## config.mk

```make
export PLATFORM = ihp-sg13g2
export DESIGN_NAME = axi_8bit_adder_ctrl_flat
export DESIGN_NICKNAME = d
export VERILOG_FILES = /design/src/rtl/axi_8bit_adder_ctrl_pkg.sv /design/src/rtl/axi_8bit_adder_ctrl_if.sv /design/src/rtl/axis_operand_slot.sv /design/src/rtl/axi_8bit_adder_ctrl.sv /design/src/flat_wrapper.sv
export SDC_FILE = /design/constraint.sdc
export NUM_CORES = 1
export LEC_CHECK = 0
export CORE_ASPECT_RATIO = 1.25
export CORE_MARGIN = 30
export CORE_UTILIZATION = 35
export CTS_BUF_LIST = sg13g2_buf_4 sg13g2_buf_8
export DETAILED_ROUTE_END_ITERATION = 10
export DONT_BUFFER_PORTS = 1
export GPL_TIMING_DRIVEN = 0
export HOLD_SLACK_MARGIN = 0.08
export SLEW_MARGIN = 20
export SYNTH_ARGS = -nofsm -noshare
export SYNTH_HDL_FRONTEND = slang
export SYNTH_SLANG_ARGS = --single-unit
```

## constraint.sdc

```tcl
create_clock -name clk -period 1.7 [get_ports clk]
set_clock_uncertainty 0.05 [all_clocks]
set_input_delay 0.085 -clock clk [delete_from_list [all_inputs] [get_ports clk]]
set_output_delay 0.085 -clock clk [all_outputs]
set_load 0.02 [all_outputs]
```

## src/rtl/axi_8bit_adder_ctrl_pkg.sv

```systemverilog
// Shared types and default widths for the 8-bit AXI-stream adder controller
// and its neighbours.
package axi_8bit_adder_ctrl_pkg;

    localparam int unsigned DefaultW    = 8;
    localparam int unsigned DefaultCntW = 16;

    typedef enum logic {
        StCollect = 1'b0,
        StSend    = 1'b1
    } state_e;

endpackage

```

## src/rtl/axi_8bit_adder_ctrl_if.sv

```systemverilog
// AXI-stream channel bundle (valid/ready/data) with producer and consumer views.
interface axi_8bit_adder_ctrl_if
    import axi_8bit_adder_ctrl_pkg::*;
#(
    parameter int unsigned DW = DefaultW
) ();

    logic          valid;
    logic          ready;
    logic [DW-1:0] data;

    modport master (output valid, output data, input ready);
    modport slave  (input valid, input data, output ready);

endinterface

```

## src/rtl/axis_operand_slot.sv

```systemverilog
// One-deep operand holding slot: captures a beat when enabled and empty, holds it
// until cleared, and strobes on the capture edge.
module axis_operand_slot
    import axi_8bit_adder_ctrl_pkg::*;
#(
    parameter int unsigned W = DefaultW
) (
    input  logic         clk,
    input  logic         rst_n,
    input  logic         en,
    input  logic         clr,
    input  logic         valid,
    input  logic [W-1:0] data,
    output logic         ready,
    output logic [W-1:0] held_data,
    output logic         held,
    output logic         capture
);

    logic         held_q;
    logic [W-1:0] data_q;

    // Gated by rst_n so the channel reads not-ready throughout reset.
    assign ready     = rst_n & en & ~held_q;
    assign capture   = valid & ready;
    assign held      = held_q;
    assign held_data = data_q;

    always_ff @(posedge clk or negedge rst_n) begin
        if (!rst_n) begin
            held_q <= 1'b0;
            data_q <= '0;
        end else if (capture) begin
            held_q <= 1'b1;
            data_q <= data;
        end else if (clr) begin
            held_q <= 1'b0;
        end
    end

endmodule

```

## src/rtl/axi_8bit_adder_ctrl.sv

```systemverilog
// Pairs operand A and B beats arriving in any order, registers their (W+1)-bit sum
// and holds it on the output stream until accepted; counts sums and carries.
module axi_8bit_adder_ctrl
    import axi_8bit_adder_ctrl_pkg::*;
#(
    parameter int unsigned W     = DefaultW,
    parameter int unsigned CNT_W = DefaultCntW
) (
    input  logic                 clk,
    input  logic                 rst_n,
    axi_8bit_adder_ctrl_if.slave  s_a,
    axi_8bit_adder_ctrl_if.slave  s_b,
    axi_8bit_adder_ctrl_if.master m_axis,
    output logic [CNT_W-1:0]     sum_count,
    output logic [CNT_W-1:0]     carry_count
);

    state_e             state_q, state_d;
    logic               collect;
    logic               a_held, b_held;
    logic               a_cap, b_cap;
    logic [W-1:0]       a_q, b_q;
    logic [W-1:0]       a_op, b_op;
    logic [W:0]         sum_d;
    logic               pair_done;
    logic               out_hs;
    logic               m_valid_q;
    logic [W:0]         m_data_q;
    logic [CNT_W-1:0]   sum_count_q, carry_count_q;

    assign collect = (state_q == StCollect);
    assign out_hs  = m_valid_q & m_axis.ready;

    axis_operand_slot #(
        .W (W)
    ) u_slot_a (
        .clk       (clk),
        .rst_n     (rst_n),
        .en        (collect),
        .clr       (out_hs),
        .valid     (s_a.valid),
        .data      (s_a.data),
        .ready     (s_a.ready),
        .held_data (a_q),
        .held      (a_held),
        .capture   (a_cap)
    );

    axis_operand_slot #(
        .W (W)
    ) u_slot_b (
        .clk       (clk),
        .rst_n     (rst_n),
        .en        (collect),
        .clr       (out_hs),
        .valid     (s_b.valid),
        .data      (s_b.data),
        .ready     (s_b.ready),
        .held_data (b_q),
        .held      (b_held),
        .capture   (b_cap)
    );

    // An operand captured on the completing edge is not in its slot yet, so take
    // it straight from the bus.
    assign a_op      = a_cap ? s_a.data : a_q;
    assign b_op      = b_cap ? s_b.data : b_q;
    assign sum_d     = {1'b0, a_op} + {1'b0, b_op};
    assign pair_done = collect & (a_held | a_cap) & (b_held | b_cap);

    always_ff @(posedge clk or negedge rst_n) begin
        if (!rst_n) begin
            state_q <= StCollect;
        end else begin
            state_q <= state_d;
        end
    end

    always_comb begin
        state_d = state_q;
        unique case (state_q)
            StCollect: if (pair_done) state_d = StSend;
            StSend:    if (out_hs)    state_d = StCollect;
            default:   state_d = StCollect;
        endcase
    end

    always_ff @(posedge clk or negedge rst_n) begin
        if (!rst_n) begin
            m_valid_q <= 1'b0;
            m_data_q  <= '0;
        end else if (pair_done) begin
            m_valid_q <= 1'b1;
            m_data_q  <= sum_d;
        end else if (out_hs) begin
            m_valid_q <= 1'b0;
        end
    end

    always_ff @(posedge clk or negedge rst_n) begin
        if (!rst_n) begin
            sum_count_q   <= '0;
            carry_count_q <= '0;
        end else if (out_hs) begin
            sum_count_q <= sum_count_q + CNT_W'(1);
            if (m_data_q[W]) begin
                carry_count_q <= carry_count_q + CNT_W'(1);
            end
        end
    end

    assign m_axis.valid = m_valid_q;
    assign m_axis.data  = m_data_q;
    assign sum_count    = sum_count_q;
    assign carry_count  = carry_count_q;

endmodule

```

## src/flat_wrapper.sv

```systemverilog
// flat-port wrapper written by rule: the top's interface ports become plain ports
module axi_8bit_adder_ctrl_flat import axi_8bit_adder_ctrl_pkg::*;
#(
    parameter int unsigned W     = DefaultW,
    parameter int unsigned CNT_W = DefaultCntW
)
  (clk, rst_n, sum_count, carry_count, s_a_valid, s_a_data, s_a_ready, s_b_valid, s_b_data, s_b_ready, m_axis_valid, m_axis_data, m_axis_ready);
  axi_8bit_adder_ctrl_if #(.DW(W)) s_a_i ();
  axi_8bit_adder_ctrl_if #(.DW(W)) s_b_i ();
  axi_8bit_adder_ctrl_if #(.DW(W + 1)) m_axis_i ();
  input  logic clk;
  input  logic rst_n;
  output logic [CNT_W-1:0] sum_count;
  output logic [CNT_W-1:0] carry_count;
  input wire logic [$bits(s_a_i.valid)-1:0] s_a_valid;
  input wire logic [$bits(s_a_i.data)-1:0] s_a_data;
  output wire logic [$bits(s_a_i.ready)-1:0] s_a_ready;
  input wire logic [$bits(s_b_i.valid)-1:0] s_b_valid;
  input wire logic [$bits(s_b_i.data)-1:0] s_b_data;
  output wire logic [$bits(s_b_i.ready)-1:0] s_b_ready;
  output wire logic [$bits(m_axis_i.valid)-1:0] m_axis_valid;
  output wire logic [$bits(m_axis_i.data)-1:0] m_axis_data;
  input wire logic [$bits(m_axis_i.ready)-1:0] m_axis_ready;
  assign s_a_i.valid = s_a_valid;
  assign s_a_i.data = s_a_data;
  assign s_a_ready = s_a_i.ready;
  assign s_b_i.valid = s_b_valid;
  assign s_b_i.data = s_b_data;
  assign s_b_ready = s_b_i.ready;
  assign m_axis_valid = m_axis_i.valid;
  assign m_axis_data = m_axis_i.data;
  assign m_axis_i.ready = m_axis_ready;
  axi_8bit_adder_ctrl #(.W(W), .CNT_W(CNT_W)) u_core (.clk(clk), .rst_n(rst_n), .s_a(s_a_i), .s_b(s_b_i), .m_axis(m_axis_i), .sum_count(sum_count), .carry_count(carry_count));
endmodule
```

### Word level (Yosys, flattened, before mapping)

Cells that the tools add are included.

| word-level totals | value |
|---|---|
| flip-flop bits (word level) | 61 |
| output and inout port bits | 44 |
| logic and storage cells | 38 |

| cells by class | value |
|---|---|
| add/sub/neg operators | 3 |
| mux-type cells | 9 |
| bitwise operators | 13 |
| reductions and logical operators | 4 |

Operators with widths:

| operator | number |
|---|---|
| 16-bit by 1-bit adder with 16-bit output, second input constant | 2 |
| 8-bit 2-to-1 mux | 2 |
| 8-bit by 8-bit adder with 9-bit output | 1 |
| 1-bit bitwise AND | 8 |
| 1-bit 2-to-1 mux | 6 |
| 2-bit nonzero test | 3 |
| 1-bit NOT | 3 |
| 1-bit bitwise OR | 2 |
| 1-bit case mux with 2 select lines | 1 |
| 2-bit AND reduction | 1 |

### Depth between registers and ports, before layout

Gate-level depths: netlist of run 1.

| depth | value |
|---|---|
| word-level depth | 9 |
| depth in mapped cells | 10 |
| gate-level depth less buffers | 9 |

### Cells and area by module

Synthesis of run 1 repeated with hierarchy kept, for this count alone.

| unflattened totals | value |
|---|---|
| cells, all modules | 268 |
| area total of the unflattened synthesis | 5,459.4 sq um |

Modules (own cells, without submodules):

| module | times used | cells each | area each (sq um) |
|---|---|---|---|
| axi_8bit_adder_ctrl | 1 | 220 | 4,134.9 |
| axis_operand_slot | 2 | 24 | 662.3 |

### Worst setup path after synthesis of run 1

Ideal clock, no wire load.

| path | value |
|---|---|
| path kind | flip-flop to flip-flop |
| start | register u_core.m_data_q[8], in the netlist u_core.m_axis.data[8] |
| end | register u_core.carry_count_q[15], in the netlist u_core.carry_count[15] |
| arrival | 1,437 ps |
| data required time | 1,526 ps |
| setup slack | 89 ps |
| cell stages (with the launch flop) | 9 |
| clock period less this slack | 1,611 ps |
| cell sequence | dfrbpq_1 > nand4_1 > nor4_2 > nand4_1 > nor2_2 > and3_2 > and4_1 > nand2_1 > xnor2_1 |

| on the way | value |
|---|---|
| longest elaborated chain between the ends | 1 |

Ends and longest elaborated chain:

| element | RTL line | RTL |
|---|---|---|
| start, declared | axi_8bit_adder_ctrl.sv:28 | `logic [W:0] m_data_q;` |
| start signal, assigned | axi_8bit_adder_ctrl.sv:94 | `m_data_q <= sum_d;` |
| 2-bit AND reduction (no source line) | -- |  |
| end signal, assigned | axi_8bit_adder_ctrl.sv:107 | `carry_count_q <= carry_count_q + CNT_W'(1);` |
| end, declared | axi_8bit_adder_ctrl.sv:29 | `logic [CNT_W-1:0] sum_count_q, carry_count_q;` |

No other way between the ends.
A chain may end at the register's enable or synchronous reset.

### Worst setup path in the final report of run 1

| path | value |
|---|---|
| start | register u_core.state_q |
| end | register u_core.m_data_q[2], in the netlist u_core.m_axis.data[2] |

| on the way | value |
|---|---|
| longest elaborated chain between the ends | 7 |
| elaborated cells between the ends (all ways) | 13 |

Ends and longest elaborated chain:

| element | RTL line | RTL |
|---|---|---|
| start, declared | axi_8bit_adder_ctrl.sv:18 | `state_e state_q, state_d;` |
| start signal, assigned | axi_8bit_adder_ctrl.sv:73 | `state_q <= StCollect;` |
| start signal, assigned | axi_8bit_adder_ctrl.sv:75 | `state_q <= state_d;` |
| 1-bit NOT * | axi_8bit_adder_ctrl.sv:31 | `assign collect = (state_q == StCollect);` |
| branches (longest 6 deep; another with 8-bit by 8-bit adder with 9-bit output) | -- |  |

Mark *: on every way between the ends.

==> results of run 1 <==
==> synthesized netlist by cell type, types with 2 or more instances <==
cell type,count,area [µm²]
sg13g2_nand3_1,9,81.65
sg13g2_nor2b_2,3,38.10
sg13g2_xor2_1,13,188.7
sg13g2_a21oi_1,15,136.1
sg13g2_nor2_1,13,94.35
sg13g2_dfrbpq_1,61,2988
sg13g2_nand2_1,30,217.7
sg13g2_and3_1,2,25.40
sg13g2_and4_1,4,58.06
sg13g2_nand4_1,5,54.43
sg13g2_or3_1,2,25.40
sg13g2_buf_8,3,70.76
sg13g2_xnor2_1,31,450.0
sg13g2_o21ai_1,19,172.4
sg13g2_buf_1,2,14.52
sg13g2_a21o_1,6,76.20
sg13g2_nand2b_1,2,18.14
sg13g2_mux2_1,9,163.3
sg13g2_a221oi_1,7,101.6
sg13g2_nor2_2,2,21.77
sg13g2_nor3_1,7,63.50
sg13g2_and2_1,8,72.58
sg13g2_a21oi_2,2,29.03
sg13g2_inv_1,22,119.8
==> sequential cells by signal, indices dropped and copies added (netlist names) <==
register,count
u_core.carry_count,16
u_core.sum_count,16
u_core.m_axis.data,9
u_core.u_slot_a.held_data,8
u_core.u_slot_b.held_data,8
u_core.m_axis.valid,1
u_core.state_q,1
u_core.u_slot_a.held,1
u_core.u_slot_b.held,1
==> per-stage QoR <==
stage | setup WS (ps) | total power (W) | area, µm² | hold slack, ps
2_1_floorplan | 89.13 | 0.003694 | 5405 | 108.8
3_3_place_gp | -174.5 | 0.003960 | 5405 | 115.1
3_5_place_dp | -270.4 | 0.004020 | 5441 | 131.0
4_1_cts | -1.690 | 0.005274 | 6291 | -174.9
5_1_grt | -106.7 | 0.005602 | 6532 | 97.06
6_report | 41.14 | 0.005331 | 6532 | 98.54
==> cell families (layout without fill, tap and decap cells) <==
kind of cell | count (synthesis) | count (layout) | share of synthesized area [%]
DFF | 61 | 61 | 55.29
xor gates and xnor gates | 44 | 44 | 11.82
and+or+nand+nor | 93 | 93 | 15.71
AOI/OAI and AO/OA | 50 | 50 | 9.734
buffers and inverters | 28 | 101 | 4.062
muxes | 10 | 10 | 3.390
==> critical path, stage by stage (launching register included) <==
cell and delay, ps:
sg13g2_dfrbpq_2 200, sg13g2_nor2b_2 110, sg13g2_and2_2 150, sg13g2_buf_8 90, sg13g2_buf_8 80, sg13g2_a21oi_2 80
sg13g2_buf_1 90, sg13g2_dlygate4sd3_1 390, sg13g2_xnor2_1 100, sg13g2_xnor2_1 100, sg13g2_o21ai_1 90
==> report_power, final <==
group / switching (W) / total, W / internal (W)
sequential: 0.000317 / 0.00284 / 0.00252
clock: 0.000407 / 0.00112 / 0.000713
combinational: 0.000740 / 0.00137 / 0.000631
total: 0.00146 / 0.00533 / 0.00387
==> cells in the final DEF, fill, tap and decap left out, types with 3 or more instances in the layout <==
| master | synthesis | final |
|---|---|---|
| sg13g2_dlygate4sd3_1 | 0 | 21 |
| sg13g2_nand4_1 | 5 | 5 |
| sg13g2_and2_1 | 8 | 7 |
| sg13g2_nand2_2 | 0 | 3 |
| sg13g2_nor2b_2 | 3 | 3 |
| sg13g2_a221oi_1 | 7 | 7 |
| sg13g2_a21oi_2 | 2 | 5 |
| sg13g2_nor2_1 | 13 | 13 |
| sg13g2_nor3_1 | 7 | 6 |
| sg13g2_a21o_1 | 6 | 6 |
| sg13g2_o21ai_1 | 19 | 19 |
| sg13g2_inv_1 | 22 | 25 |
| sg13g2_and4_1 | 4 | 3 |
| sg13g2_buf_2 | 0 | 3 |
| sg13g2_xnor2_1 | 31 | 31 |
| sg13g2_dfrbpq_2 | 0 | 8 |
| sg13g2_nand3_1 | 9 | 9 |
| sg13g2_buf_4 | 1 | 3 |
| sg13g2_xor2_1 | 13 | 13 |
| sg13g2_dfrbpq_1 | 61 | 53 |
| sg13g2_buf_1 | 2 | 26 |
| sg13g2_a21oi_1 | 15 | 12 |
| sg13g2_nand2_1 | 30 | 27 |
| sg13g2_mux2_1 | 9 | 9 |
| sg13g2_buf_8 | 3 | 21 |
==> worst max path at each step <==
stage,startpoint,end,slack [ps],depth (start not counted)
3_3_place_gp,u_core.m_axis.valid$_DFFE_PN0P_,u_core.carry_count[15]$_DFFE_PN0P_,-170,8
4_1_cts,u_core.state_q$_DFF_PN0_,u_core.m_axis.data[7]$_DFFE_PN0P_,-2,11
6_report,u_core.state_q$_DFF_PN0_,u_core.m_axis.data[2]$_DFFE_PN0P_,40,10
2_1_floorplan,u_core.m_axis.data[8]$_DFFE_PN0P_,u_core.carry_count[15]$_DFFE_PN0P_,90,8
5_1_grt,u_core.state_q$_DFF_PN0_,u_core.m_axis.data[8]$_DFFE_PN0P_,-110,11
3_5_place_dp,u_core.state_q$_DFF_PN0_,u_core.m_axis.data[7]$_DFFE_PN0P_,-270,10
==> final cells by class <==
| class | instances | area, µm² | share of cell area, % |
|---|---|---|---|
| plain buffers | 6 | 99.79 | 1.528 |
| clock buffers | 17 | 391.9 | 6.000 |
| clock inverters | 3 | 16.33 | 0.2500 |
| inverters | 22 | 119.8 | 1.833 |
| multi-input cells | 197 | 2235 | 34.22 |
| flip-flops and latches | 61 | 3003 | 45.97 |
| repair buffers | 53 | 665.9 | 10.19 |
==> routing by layer <==
metal	vias up	global-route usage, %	share of wire (%)
Metal5	-	0	0.026
Metal4	2	0.01314	2.7
Metal3	52	7.156	45
Metal2	1026	10.97	52
Metal1	1163	-	-
==> repair_timing <==
item | CTS | global route
endpoints found under the hold margin | 99 | 62
setup buffers | 9 | 17
hold buffers | 20 | 3
gates cloned | 0 | 0
pin swaps | 9 | 20
resized for setup | 16 | 11
endpoints found under the setup margin | 14 | 10
==> reports/results.md, run 1 <==
| Item | This run | Unit |
|---|---|---|
| Kind of capture point of the worst setup path | flop | - |
| Crit share post-route | 97.58 | % |
| Largest fanout on the critical path | 8 | - |
| Count of warnings emitted by yosys | 1 | - |
| Drc violations | 0 | - |
| Antenna violations before repair | 0 | - |
| Number of buffers inserted during clock tree synthesis | 17 | - |
| Number of detailed-route iterations in the first pass | 4 | - |
| Tap Cells | 0 | - |
| Prevailing post-synth register cell | sg13g2_dfrbpq_1 | - |
| TritonCTS clock tree | built | - |
| Count of clock tree sinks | 61 | - |
| I/O pins | 65 | - |
| Capture instance of the worst register-to-register path | u_core.m_axis.data[2]$_DFFE_PN0P_ | - |
| Effective utilization at floorplan | 35.82 | % |
| Library cells used by synthesis | 33 | - |
| Reg-to-reg startpoint | u_core.state_q$_DFF_PN0_ | - |
| Finished Core Util | 43.29 | % |
| Number of cells on the worst hold path | 4 | - |
| Setup slack on the worst flop-to-flop path | 40 | ps |
| Pins over their slew limit | 0 | - |
| Number of standard cells after synthesis | 286 | - |
| Setup repair after global routing missed its margin | true | - |
| Maximum capacitance violations | 0 | - |
| Overflow after GRT | 0 | - |
| Horizontal die dimension | 171.2 | µm |
| Final Instance Count excl. Fillers | 359 | - |
| Tightest Pin Transition | 402.7 | ps |
| Post-Route Setup TNS | 0 | ps |
| Longest Clk Path Bufs | 2 | - |
| Area added between synthesis and finish | 20.85 | % |
| Final count of negative-setup-slack endpoints | 0 | - |
| Worst r2r path cells | 10 | - |
| Site row count | 36 | - |
| Syn Area/Cell | 18.90 | µm² |
| Metal4 Wirelength | 305 | µm |
| Slew HR | 83.94 | % |
| Antenna diode count | 0 | - |
| Worst-Skew Late Latency | 330 | ps |
| Count of buffers inserted at the top-level ports | 0 | - |
| Result of the run | finished, violations left | - |
| Power per standard cell area | 816.1 | nW/µm² |
| Required time of the critical path | 1850 | ps |
| Yosys reg bits | 61 | - |
| Worst Hold Class | primary input to flop | - |
| WL/cell | 31.91 | µm |
| Share of post-route cells with drive strength above 1 | 15.60 | % |
| Net count, final | 379 | - |
| Routability congestion estimate | 0.5396 | - |
| Worst ir drop on vdd | 13050 | µV |
| Count of fill cells added during filler insertion | 886 | - |
| Pin count of the biggest net entering global routing | 66 | - |
| Cell at the root of the clock tree | sg13g2_buf_4 | - |
| Upper clock frequency limit | 0.6028 | GHz |
| Violated checks | max-fanout violations | - |
| DP HPWL | 8.234 | mm |
| Synthesized net count | 307 | - |
| Worst min-delay path startpoint | rst_n | - |
| Shortest clock period the worst path allows after layout | 1659 | ps |
| Cell count after placement | 291 | - |
| Total Die Area | 34050 | µm² |
| Via count of the first global-routing pass | 2247 | - |
| Area of the core | 15090 | µm² |
| Portion of the post-synthesis area used by sequential elements | 55.29 | % |
| Drt total wl | 11.45 | mm |
| Hold endpoint | u_core.u_slot_a.held$_DFFE_PN0P_ | - |
| Number of H-tree levels | 4 | - |
| Per-cell via count in the routed design | 6.248 | - |
| Vias | 2243 | - |
| Number of max-fanout violations in the final report | 2 | - |
| Leak pwr | 579.0 | nW |
| Crit path launch type | flop | - |
| Die height | 198.9 | µm |
| CTS clk-pin slew, worst paths | 30 | ps |
| Fin. Hold Viols | 0 | - |
| Post-DRT Antenna Nets | 0 | - |
| Metal2 wire length | 5.988 | mm |
| Post-synthesis instance area | 5405 | µm² |
| Metal3 routed WL | 5.156 | mm |
| All-layer global routing usage | 4.438 | % |
| Number of DRC markers after the initial detailed-route iteration | 100 | - |
| Arrival time worst endpoint | 1810 | ps |
| Global-route wire length before repair | 16.28 | mm |
| Setup Crit Path Kind | flop to flop | - |
(Power assumes the default switching activity.)
==> run 2: changes to the inputs <==
ABC_AREA = 1   (was default)
==> reports/results.md, run 2 <==
| Item | This run | Unit | Delta |
|---|---|---|---|
| Result of the run | finished, violations left | - | unchanged |
| Violated checks | max-fanout violations, negative setup slack | - | was max-fanout violations |
| Number of DRC markers after the initial detailed-route iteration | 81 | - | was 100 |
| CTS clk-pin slew, worst paths | 30 | ps | about the same |
| Routability congestion estimate | 0.5213 | - | was 0.5396 |
| Number of detailed-route iterations in the first pass | 4 | - | unchanged |
| Cells along the critical path | nor3_2 -> nand2_2 -> buf_8 -> buf_16 -> o21ai_1 -> xor2_1 -> nand2_2 -> nand2_2 -> nand2_2 -> nand2_2 -> nand2_2 -> nand2_2 -> nand2_2 -> nand2_2 -> nand2_2 -> nand2_2 -> nand2_2 -> a22oi_1 | - | was nor2b_2 -> and2_2 -> buf_8 -> buf_8 -> a21oi_2 -> buf_1 -> dlygate4sd3_1 -> xnor2_1 -> xnor2_1 -> o21ai_1 |
| Required time of the critical path | 1850 | ps | about the same |
| Site row count | 35 | - | was 36 |
| I/O pins | 65 | - | unchanged |
| Crit path launch type | flop | - | unchanged |
| Count of clock tree sinks | 61 | - | unchanged |
| Instance area after placement | 4966 | µm² | was 5441 µm² |
| Worst-Skew Late Latency | 330 | ps | about the same |
| Worst hold margin | 130.8 | ps | was 98.54 ps |
| Yosys reg bits | 61 | - | unchanged |
| Commonest non-fill, non-tap cell in the layout | sg13g2_buf_1 | - | was sg13g2_dfrbpq_1 |
| Vias | 1989 | - | was 2243 |
| Max incr delay on CP | 290 | ps | was 390 ps |
| Tightest Pin Transition | 332.7 | ps | was 402.7 ps |
| Worst Hold Class | primary input to flop | - | unchanged |
| WL/cell | 28.51 | µm | was 31.91 µm |
| Final count of negative-setup-slack endpoints | 5 | - | was 0 |
| Via count of the first global-routing pass | 2106 | - | was 2247 |
| Finished Core Util | 46.18 | % | was 43.29% |
| Library cells used by synthesis | 23 | - | was 33 |
| Post-synthesis compound-gate area fraction | 4.409 | % | was 9.734% |
| Metal3 routed WL | 4.491 | mm | was 5.156 mm |
| Largest fanout on the critical path | 4 | - | was 8 |
| Fin. Hold Viols | 0 | - | unchanged |
| Antenna violations before repair | 0 | - | unchanged |
| Kind of capture point of the worst setup path | flop | - | unchanged |
| Number of H-tree levels | 4 | - | unchanged |
| Setup repair after global routing missed its margin | true | - | unchanged |
| Cell at the root of the clock tree | sg13g2_buf_4 | - | unchanged |
| Combinational family with the most area after synthesis | simple AND/OR/NAND/NOR gates | - | unchanged |
| Total Die Area | 32050 | µm² | was 34050 µm² |
| Maximum capacitance violations | 0 | - | unchanged |
| TritonCTS clock tree | built | - | unchanged |
| Dominant cell type by area after synthesis | sg13g2_dfrbpq_1 | - | unchanged |
| Post-route cell area | 6452 | µm² | was 6532 µm² |
| Longest Clk Path Bufs | 2 | - | unchanged |
| Most frequent cell on the critical path | sg13g2_nand2_2 | - |  |
| Commonest cells after routing, fill and taps aside | sg13g2_buf_1, sg13g2_dfrbpq_1, sg13g2_nand2_2, sg13g2_nand2_1, sg13g2_dlygate4sd3_1 | - | was sg13g2_dfrbpq_1, sg13g2_xnor2_1, sg13g2_nand2_1, sg13g2_buf_1, sg13g2_inv_1 |
| Synthesized net count | 273 | - | was 307 |
| Critical-path top delay cell | sg13g2_nor3_2 | - | was sg13g2_dlygate4sd3_1 |
| Worst ir drop on vdd | 4948 | µV | was 13050 µV |
| Final Total Pwr | 0.003124 | W | was 0.005331 W |
| Drt total wl | 10.55 | mm | was 11.45 mm |
| Die height | 192.8 | µm | was 198.9 µm |
| Prevailing post-synth register cell | sg13g2_dfrbpq_1 | - | unchanged |
| Count of buffers inserted at the top-level ports | 0 | - | unchanged |
| All-layer global routing usage | 4.437 | % | was 4.438% |
| Arrival time worst endpoint | 2050 | ps | was 1810 ps |
| Count of warnings emitted by yosys | 1 | - | unchanged |
| Number of standard cells after synthesis | 252 | - | was 286 |
| Post-synthesis instance area | 4937 | µm² | was 5405 µm² |
| Antenna diode count | 0 | - | unchanged |
| Effective utilization at floorplan | 35.34 | % | was 35.82% |
| Global-route wire length before repair | 15.27 | mm | was 16.28 mm |
| Overflow after GRT | 0 | - | unchanged |
| Power per standard cell area | 484.3 | nW/µm² | was 816.1 nW/µm² |
| DP HPWL | 6.731 | mm | was 8.234 mm |
| Metal2 wire length | 5.924 | mm | was 5.988 mm |
| Xor/xnor cell area share of the yosys netlist | 10.29 | % | was 11.82% |
| Pins over their slew limit | 0 | - | unchanged |
| Drc violations | 0 | - | unchanged |
| Slew HR | 86.73 | % | was 83.94% |
| Metal4 Wirelength | 131 | µm | was 305 µm |
| Area added between synthesis and finish | 30.69 | % | was 20.85% |
| Pin count of the biggest net entering global routing | 62 | - | was 66 |
| Pre-CTS setup slack | -462.8 | ps | was -270.4 ps |
| Horizontal die dimension | 166.2 | µm | was 171.2 µm |
| Post-DRT Antenna Nets | 0 | - | unchanged |
| Worst Slack Setup Final | -199.4 | ps | was 41.14 ps |
| Syn Area/Cell | 19.59 | µm² | was 18.90 µm² |
| Setup Crit Path Kind | flop to flop | - | unchanged |
| Top post-synthesis cells by area | sg13g2_dfrbpq_1, sg13g2_xor2_1, sg13g2_nand2_1 | - | was sg13g2_dfrbpq_1, sg13g2_xnor2_1, sg13g2_nand2_1 |
| Leak pwr | 511.3 | nW | was 579.0 nW |
| Leading cell types by count after synthesis | sg13g2_dfrbpq_1, sg13g2_nand2_1, sg13g2_inv_1, sg13g2_xor2_1 | - | was sg13g2_dfrbpq_1, sg13g2_xnor2_1, sg13g2_nand2_1, sg13g2_inv_1, sg13g2_o21ai_1 |
| Net count, final | 390 | - | was 379 |
| Number of max-fanout violations in the final report | 1 | - | was 2 |
| Tap Cells | 0 | - | unchanged |
| Per-cell via count in the routed design | 5.376 | - | was 6.248 |
| Shortest clock period the worst path allows after layout | 1899 | ps | was 1659 ps |
| Fraction of synthesized cell area taken by the top area cell type | 60.53 | % | was 55.29% |
| Area of the core | 13970 | µm² | was 15090 µm² |
| Number of buffers inserted during clock tree synthesis | 17 | - | unchanged |
| Post-synthesis share of cell area spent on and, or, nand and nor gates | 18.23 | % | was 15.71% |
| Portion of the post-synthesis area used by sequential elements | 60.53 | % | was 55.29% |
| Most common cell in the synthesized netlist | sg13g2_dfrbpq_1 | - | unchanged |
| Post-synthesis mux area share | 3.050 | % | was 3.390% |
| Crit share post-route | 111.7 | % | was 97.58% |
| Share of post-route cells with drive strength above 1 | 24.32 | % | was 15.60% |
| Upper clock frequency limit | 0.5265 | GHz | was 0.6028 GHz |
==> run 2: cell types whose count changed in the layout (fill, tap and decap cells not counted), moves of 7 or more <==
| cell | previous run | this run |
|---|---|---|
| sg13g2_nand2_2 | 3 | 29 |
| sg13g2_buf_1 | 26 | 64 |
| sg13g2_xnor2_1 | 31 | 17 |
| sg13g2_a221oi_1 | 7 | 0 |
==> run 2: cells by family (layout without fill, tap and decap cells) <==
group                  count (synthesis)  after routing
AND/OR/NAND/NOR                      101            101
flip-flops                            61             61
XOR/XNOR                              35             35
buffers and inverters                 24            142
AO/OA/AOI/OAI                         23             23
multiplexers                           8              8
==> run 2: final timing paths <==
check                      slack [ps]                              from  depth (start not counted)                                     end
max                              -200  u_core.u_slot_b.held$_DFFE_PN0P_                         18       u_core.m_axis.data[8]$_DFFE_PN0P_
min                               130                             rst_n                          6        u_core.u_slot_b.held$_DFFE_PN0P_
max reg2reg                      -200  u_core.u_slot_b.held$_DFFE_PN0P_                         18       u_core.m_axis.data[8]$_DFFE_PN0P_
min reg2reg                       280   u_core.sum_count[0]$_DFFE_PN0P_                          1         u_core.sum_count[0]$_DFFE_PN0P_
max in group asynchronous         640                             rst_n                          5       u_core.carry_count[8]$_DFFE_PN0P_
min in group asynchronous         590                             rst_n                          3  u_core.u_slot_b.held_data[0]$_DFF_PN0_
==> run 2: cell type report <==
type                       count  area, µm²
clock buffer                  17      391.9
fill                         826       7519
buffer                         4      76.20
sequential                    61       2999
multi-input combinational    167       1847
clock inverter                 3      16.33
timing repair buffer          98       1002
inverter                      20      119.8
==> run 2: layer usage <==
layer	share of wire, %	up-vias	GRT usage, %
Metal1	-	1085	-
Metal2	56	893	11.39
Metal3	43	11	6.918
Metal4	1.2	0	0
Metal5	0	-	0
==> run 2: stage by stage <==
step | std cells | setup TNS, ps
6_report | 370 | -639.4
2_1_floorplan | 252 | 0
3_5_place_dp | 256 | -3379
4_1_cts | 360 | -10380
3_3_place_gp | 252 | -2181
5_1_grt | 370 | -1691
==> run 2: timing repair <==
item / in CTS / in global routing
endpoints found under the setup margin: 16 / 16
gates resized for setup: 31 / 14
hold buffers: 22 / 1
hold endpoints to repair: 97 / 1
setup buffers: 64 / 18
pin swaps: 11 / 15
==> run 2: critical path: cells and delay by family (launching register included) <==
| family | cells | cell delay (ps) |
|---|---|---|
| buf+inv | 2 | 180 |
| flops | 1 | 180 |
| compound gates | 2 | 200 |
| simple gates | 13 | 1000 |
| xor+xnor | 1 | 170 |
==> run 2: report_power, final <==
part	total (W)	internal, W	switching, W
combinational	0.0000811	0.0000404	0.0000406
sequential	0.00193	0.00193	0.00000161
clock	0.00111	0.000712	0.000398
==> run 3: changes to the inputs <==
RECOVER_POWER = 50   (was default)
==> reports/results.md, run 3 (synthesized netlist as in run 2, its figures left out) <==
| Item | This run | Unit | Delta |
|---|---|---|---|
| Site row count | 35 | - | unchanged |
| Worst hold margin | 131.1 | ps | was 130.8 ps |
| Longest Clk Path Bufs | 2 | - | unchanged |
| Share of post-route cells with drive strength above 1 | 21.89 | % | was 24.32% |
| Worst Slack Setup Final | -208.6 | ps | was -199.4 ps |
| Total Die Area | 32050 | µm² | unchanged |
| Number of H-tree levels | 4 | - | unchanged |
| Worst min-delay path startpoint | rst_n | - | unchanged |
| Power per standard cell area | 486.1 | nW/µm² | was 484.3 nW/µm² |
| Number of detailed-route iterations in the first pass | 3 | - | was 4 |
| Number of buffers inserted during clock tree synthesis | 17 | - | unchanged |
| Drt total wl | 10.57 | mm | was 10.55 mm |
| Number of DRC markers after the initial detailed-route iteration | 91 | - | was 81 |
| Antenna diode count | 0 | - | unchanged |
| Pins over their slew limit | 0 | - | unchanged |
| Fin. Hold Viols | 0 | - | unchanged |
| Result of the run | finished, violations left | - | unchanged |
| Worst r2r path cells | 18 | - | unchanged |
| Shortest clock period the worst path allows after layout | 1909 | ps | was 1899 ps |
| Routability congestion estimate | 0.5213 | - | unchanged |
| Commonest non-fill, non-tap cell in the layout | sg13g2_buf_1 | - | unchanged |
| Final count of negative-setup-slack endpoints | 10 | - | was 5 |
| Setup Crit Path Kind | flop to flop | - | unchanged |
| Post-DRT Antenna Nets | 0 | - | unchanged |
| Pin count of the biggest net entering global routing | 62 | - | unchanged |
| Upper clock frequency limit | 0.5239 | GHz | was 0.5265 GHz |
| Worst ir drop on vdd | 4940 | µV | was 4948 µV |
| Maximum capacitance violations | 0 | - | unchanged |
| Hold endpoint | u_core.u_slot_b.held$_DFFE_PN0P_ | - | unchanged |
| Worst-Skew Late Latency | 330 | ps | about the same |
| Commonest cells after routing, fill and taps aside | sg13g2_buf_1, sg13g2_dfrbpq_1, sg13g2_nand2_2, sg13g2_nand2_1, sg13g2_dlygate4sd3_1 | - | unchanged |
| WL/cell | 28.57 | µm | was 28.51 µm |
| Area of the core | 13970 | µm² | unchanged |
| Per-cell via count in the routed design | 5.389 | - | was 5.376 |
| Kind of capture point of the worst setup path | flop | - | unchanged |
| Effective utilization at floorplan | 35.34 | % | unchanged |
| Setup repair after global routing missed its margin | true | - | unchanged |
| Largest fanout on the critical path | 4 | - | unchanged |
| Tightest Pin Transition | 328.1 | ps | was 332.7 ps |
| Slew HR | 86.92 | % | was 86.73% |
| Leak pwr | 511.8 | nW | was 511.3 nW |
| DP HPWL | 6.731 | mm | unchanged |
| Cell at the root of the clock tree | sg13g2_buf_4 | - | unchanged |
| Number of max-fanout violations in the final report | 1 | - | unchanged |
| Overflow after GRT | 0 | - | unchanged |
| Via count of the first global-routing pass | 2106 | - | unchanged |
| Arrival time worst endpoint | 2060 | ps | was 2050 ps |
| Violated checks | max-fanout violations, negative setup slack | - | unchanged |
| I/O pins | 65 | - | unchanged |
| TritonCTS clock tree | built | - | unchanged |
| Global-route wire length before repair | 15.27 | mm | unchanged |
| Crit share post-route | 112.3 | % | was 111.7% |
| All-layer global routing usage | 4.437 | % | unchanged |
| Number of cells on the worst hold path | 6 | - | unchanged |
| Area added between synthesis and finish | 30.25 | % | was 30.69% |
| Tap Cells | 0 | - | unchanged |
| Horizontal die dimension | 166.2 | µm | unchanged |
| Count of clock tree sinks | 61 | - | unchanged |
| Antenna violations before repair | 0 | - | unchanged |
| Net count, final | 390 | - | unchanged |
| Capture instance of the worst register-to-register path | u_core.m_axis.data[8]$_DFFE_PN0P_ | - | unchanged |
| Drc violations | 0 | - | unchanged |
| CTS clk-pin slew, worst paths | 30 | ps | about the same |
| Setup slack on the worst flop-to-flop path | -210 | ps | was -200 ps |
| Worst Hold Class | primary input to flop | - | unchanged |
| Vias | 1994 | - | was 1989 |
| Die height | 192.8 | µm | unchanged |
| Required time of the critical path | 1850 | ps | about the same |
| Reg-to-reg startpoint | u_core.u_slot_b.held$_DFFE_PN0P_ | - | unchanged |
| Count of buffers inserted at the top-level ports | 0 | - | unchanged |
| Post-Route Setup TNS | -982.0 | ps | was -639.4 ps |
| Crit path launch type | flop | - | unchanged |
==> run 3: changes by cell type in the layout (fill, tap and decap cells not counted) <==
cell	delta
sg13g2_nand2_2	-1
sg13g2_dfrbpq_2	-5
sg13g2_nor2b_2	-1
sg13g2_buf_1	+1
sg13g2_nor2b_1	+1
sg13g2_buf_2	-1
sg13g2_nand2_1	+1
sg13g2_dfrbpq_1	+5
sg13g2_nor2_1	+1
sg13g2_nor2_2	-1
==> run 3: repair_timing <==
action / 4_1_cts / 5_1_grt
setup buffers: 64 / 18
resized for setup: 31 / 14
endpoints found under the setup margin: 16 / 16
endpoints found under the hold margin: 97 / 1
hold buffers: 22 / 1
pin swaps: 11 / 15
==> run 3: where the power goes <==
group / internal, W / switching, W
sequential: 0.00193 / 0.00000158
combinational: 0.0000404 / 0.0000406
clock: 0.000712 / 0.000400
total: 0.00268 / 0.000442
==> run 3: how the worst max path moves through the flow <==
stage | cells after the start | slack (ps) | endpoint | from
floorplan | 16 | 4 | u_core.sum_count[15]$_DFFE_PN0P_ | u_core.m_axis.valid$_DFFE_PN0P_
global placement | 18 | -300 | u_core.m_axis.data[7]$_DFFE_PN0P_ | u_core.state_q$_DFF_PN0_
detailed placement | 19 | -460 | u_core.m_axis.data[7]$_DFFE_PN0P_ | u_core.state_q$_DFF_PN0_
CTS | 19 | -190 | u_core.m_axis.data[7]$_DFFE_PN0P_ | u_core.u_slot_b.held$_DFFE_PN0P_
global route | 19 | -340 | u_core.m_axis.data[7]$_DFFE_PN0P_ | u_core.state_q$_DFF_PN0_
finish | 18 | -210 | u_core.m_axis.data[8]$_DFFE_PN0P_ | u_core.u_slot_b.held$_DFFE_PN0P_
==> run 3: metrics by stage <==
step	area (µm²)	std cells	setup WS [ps]	power (W)	utilization, %
6_report	6430	370	-208.6	0.003126	46.03
2_1_floorplan	4937	252	4.429	0.001967	-
4_1_cts	6318	360	-189.5	0.003154	45.22
3_5_place_dp	4966	256	-462.8	0.001969	35.55
5_1_grt	6430	370	-342.8	0.003224	46.03
3_3_place_gp	4937	252	-304.2	0.001969	35.34
==> run 3: area by class of cell <==
cell class	count	area, µm²
clock inverter	3	16.33
inverter	20	119.8
clock buffer	17	391.9
multi-input combinational	167	1836
fill	830	7541
buffer	4	76.20
sequential	61	2990
timing repair buffer	98	999.7
==> run 3: worst max-delay path, cell delays in order (launching register included) <==
cell and delay [ps]:
sg13g2_dfrbpq_1 180, sg13g2_nor3_2 280, sg13g2_nand2_2 140, sg13g2_buf_8 110
sg13g2_buf_16 70, sg13g2_o21ai_1 120, sg13g2_xor2_1 180, sg13g2_nand2_2 80
sg13g2_nand2_2 50, sg13g2_nand2_2 50, sg13g2_nand2_2 40, sg13g2_nand2_2 60
sg13g2_nand2_2 50, sg13g2_nand2_2 50, sg13g2_nand2_2 50, sg13g2_nand2_2 60
sg13g2_nand2_2 40, sg13g2_nand2_2 50, sg13g2_a22oi_1 80
==> run 3: metal layers <==
metal	wire length [µm]	track usage (%)	part of all wire (%)	vias up
Metal5	0	0	0	-
Metal4	6	0	0.057	0
Metal2	6075	11.39	57	904
Metal3	4490	6.918	42	4
Metal1	-	-	-	1086
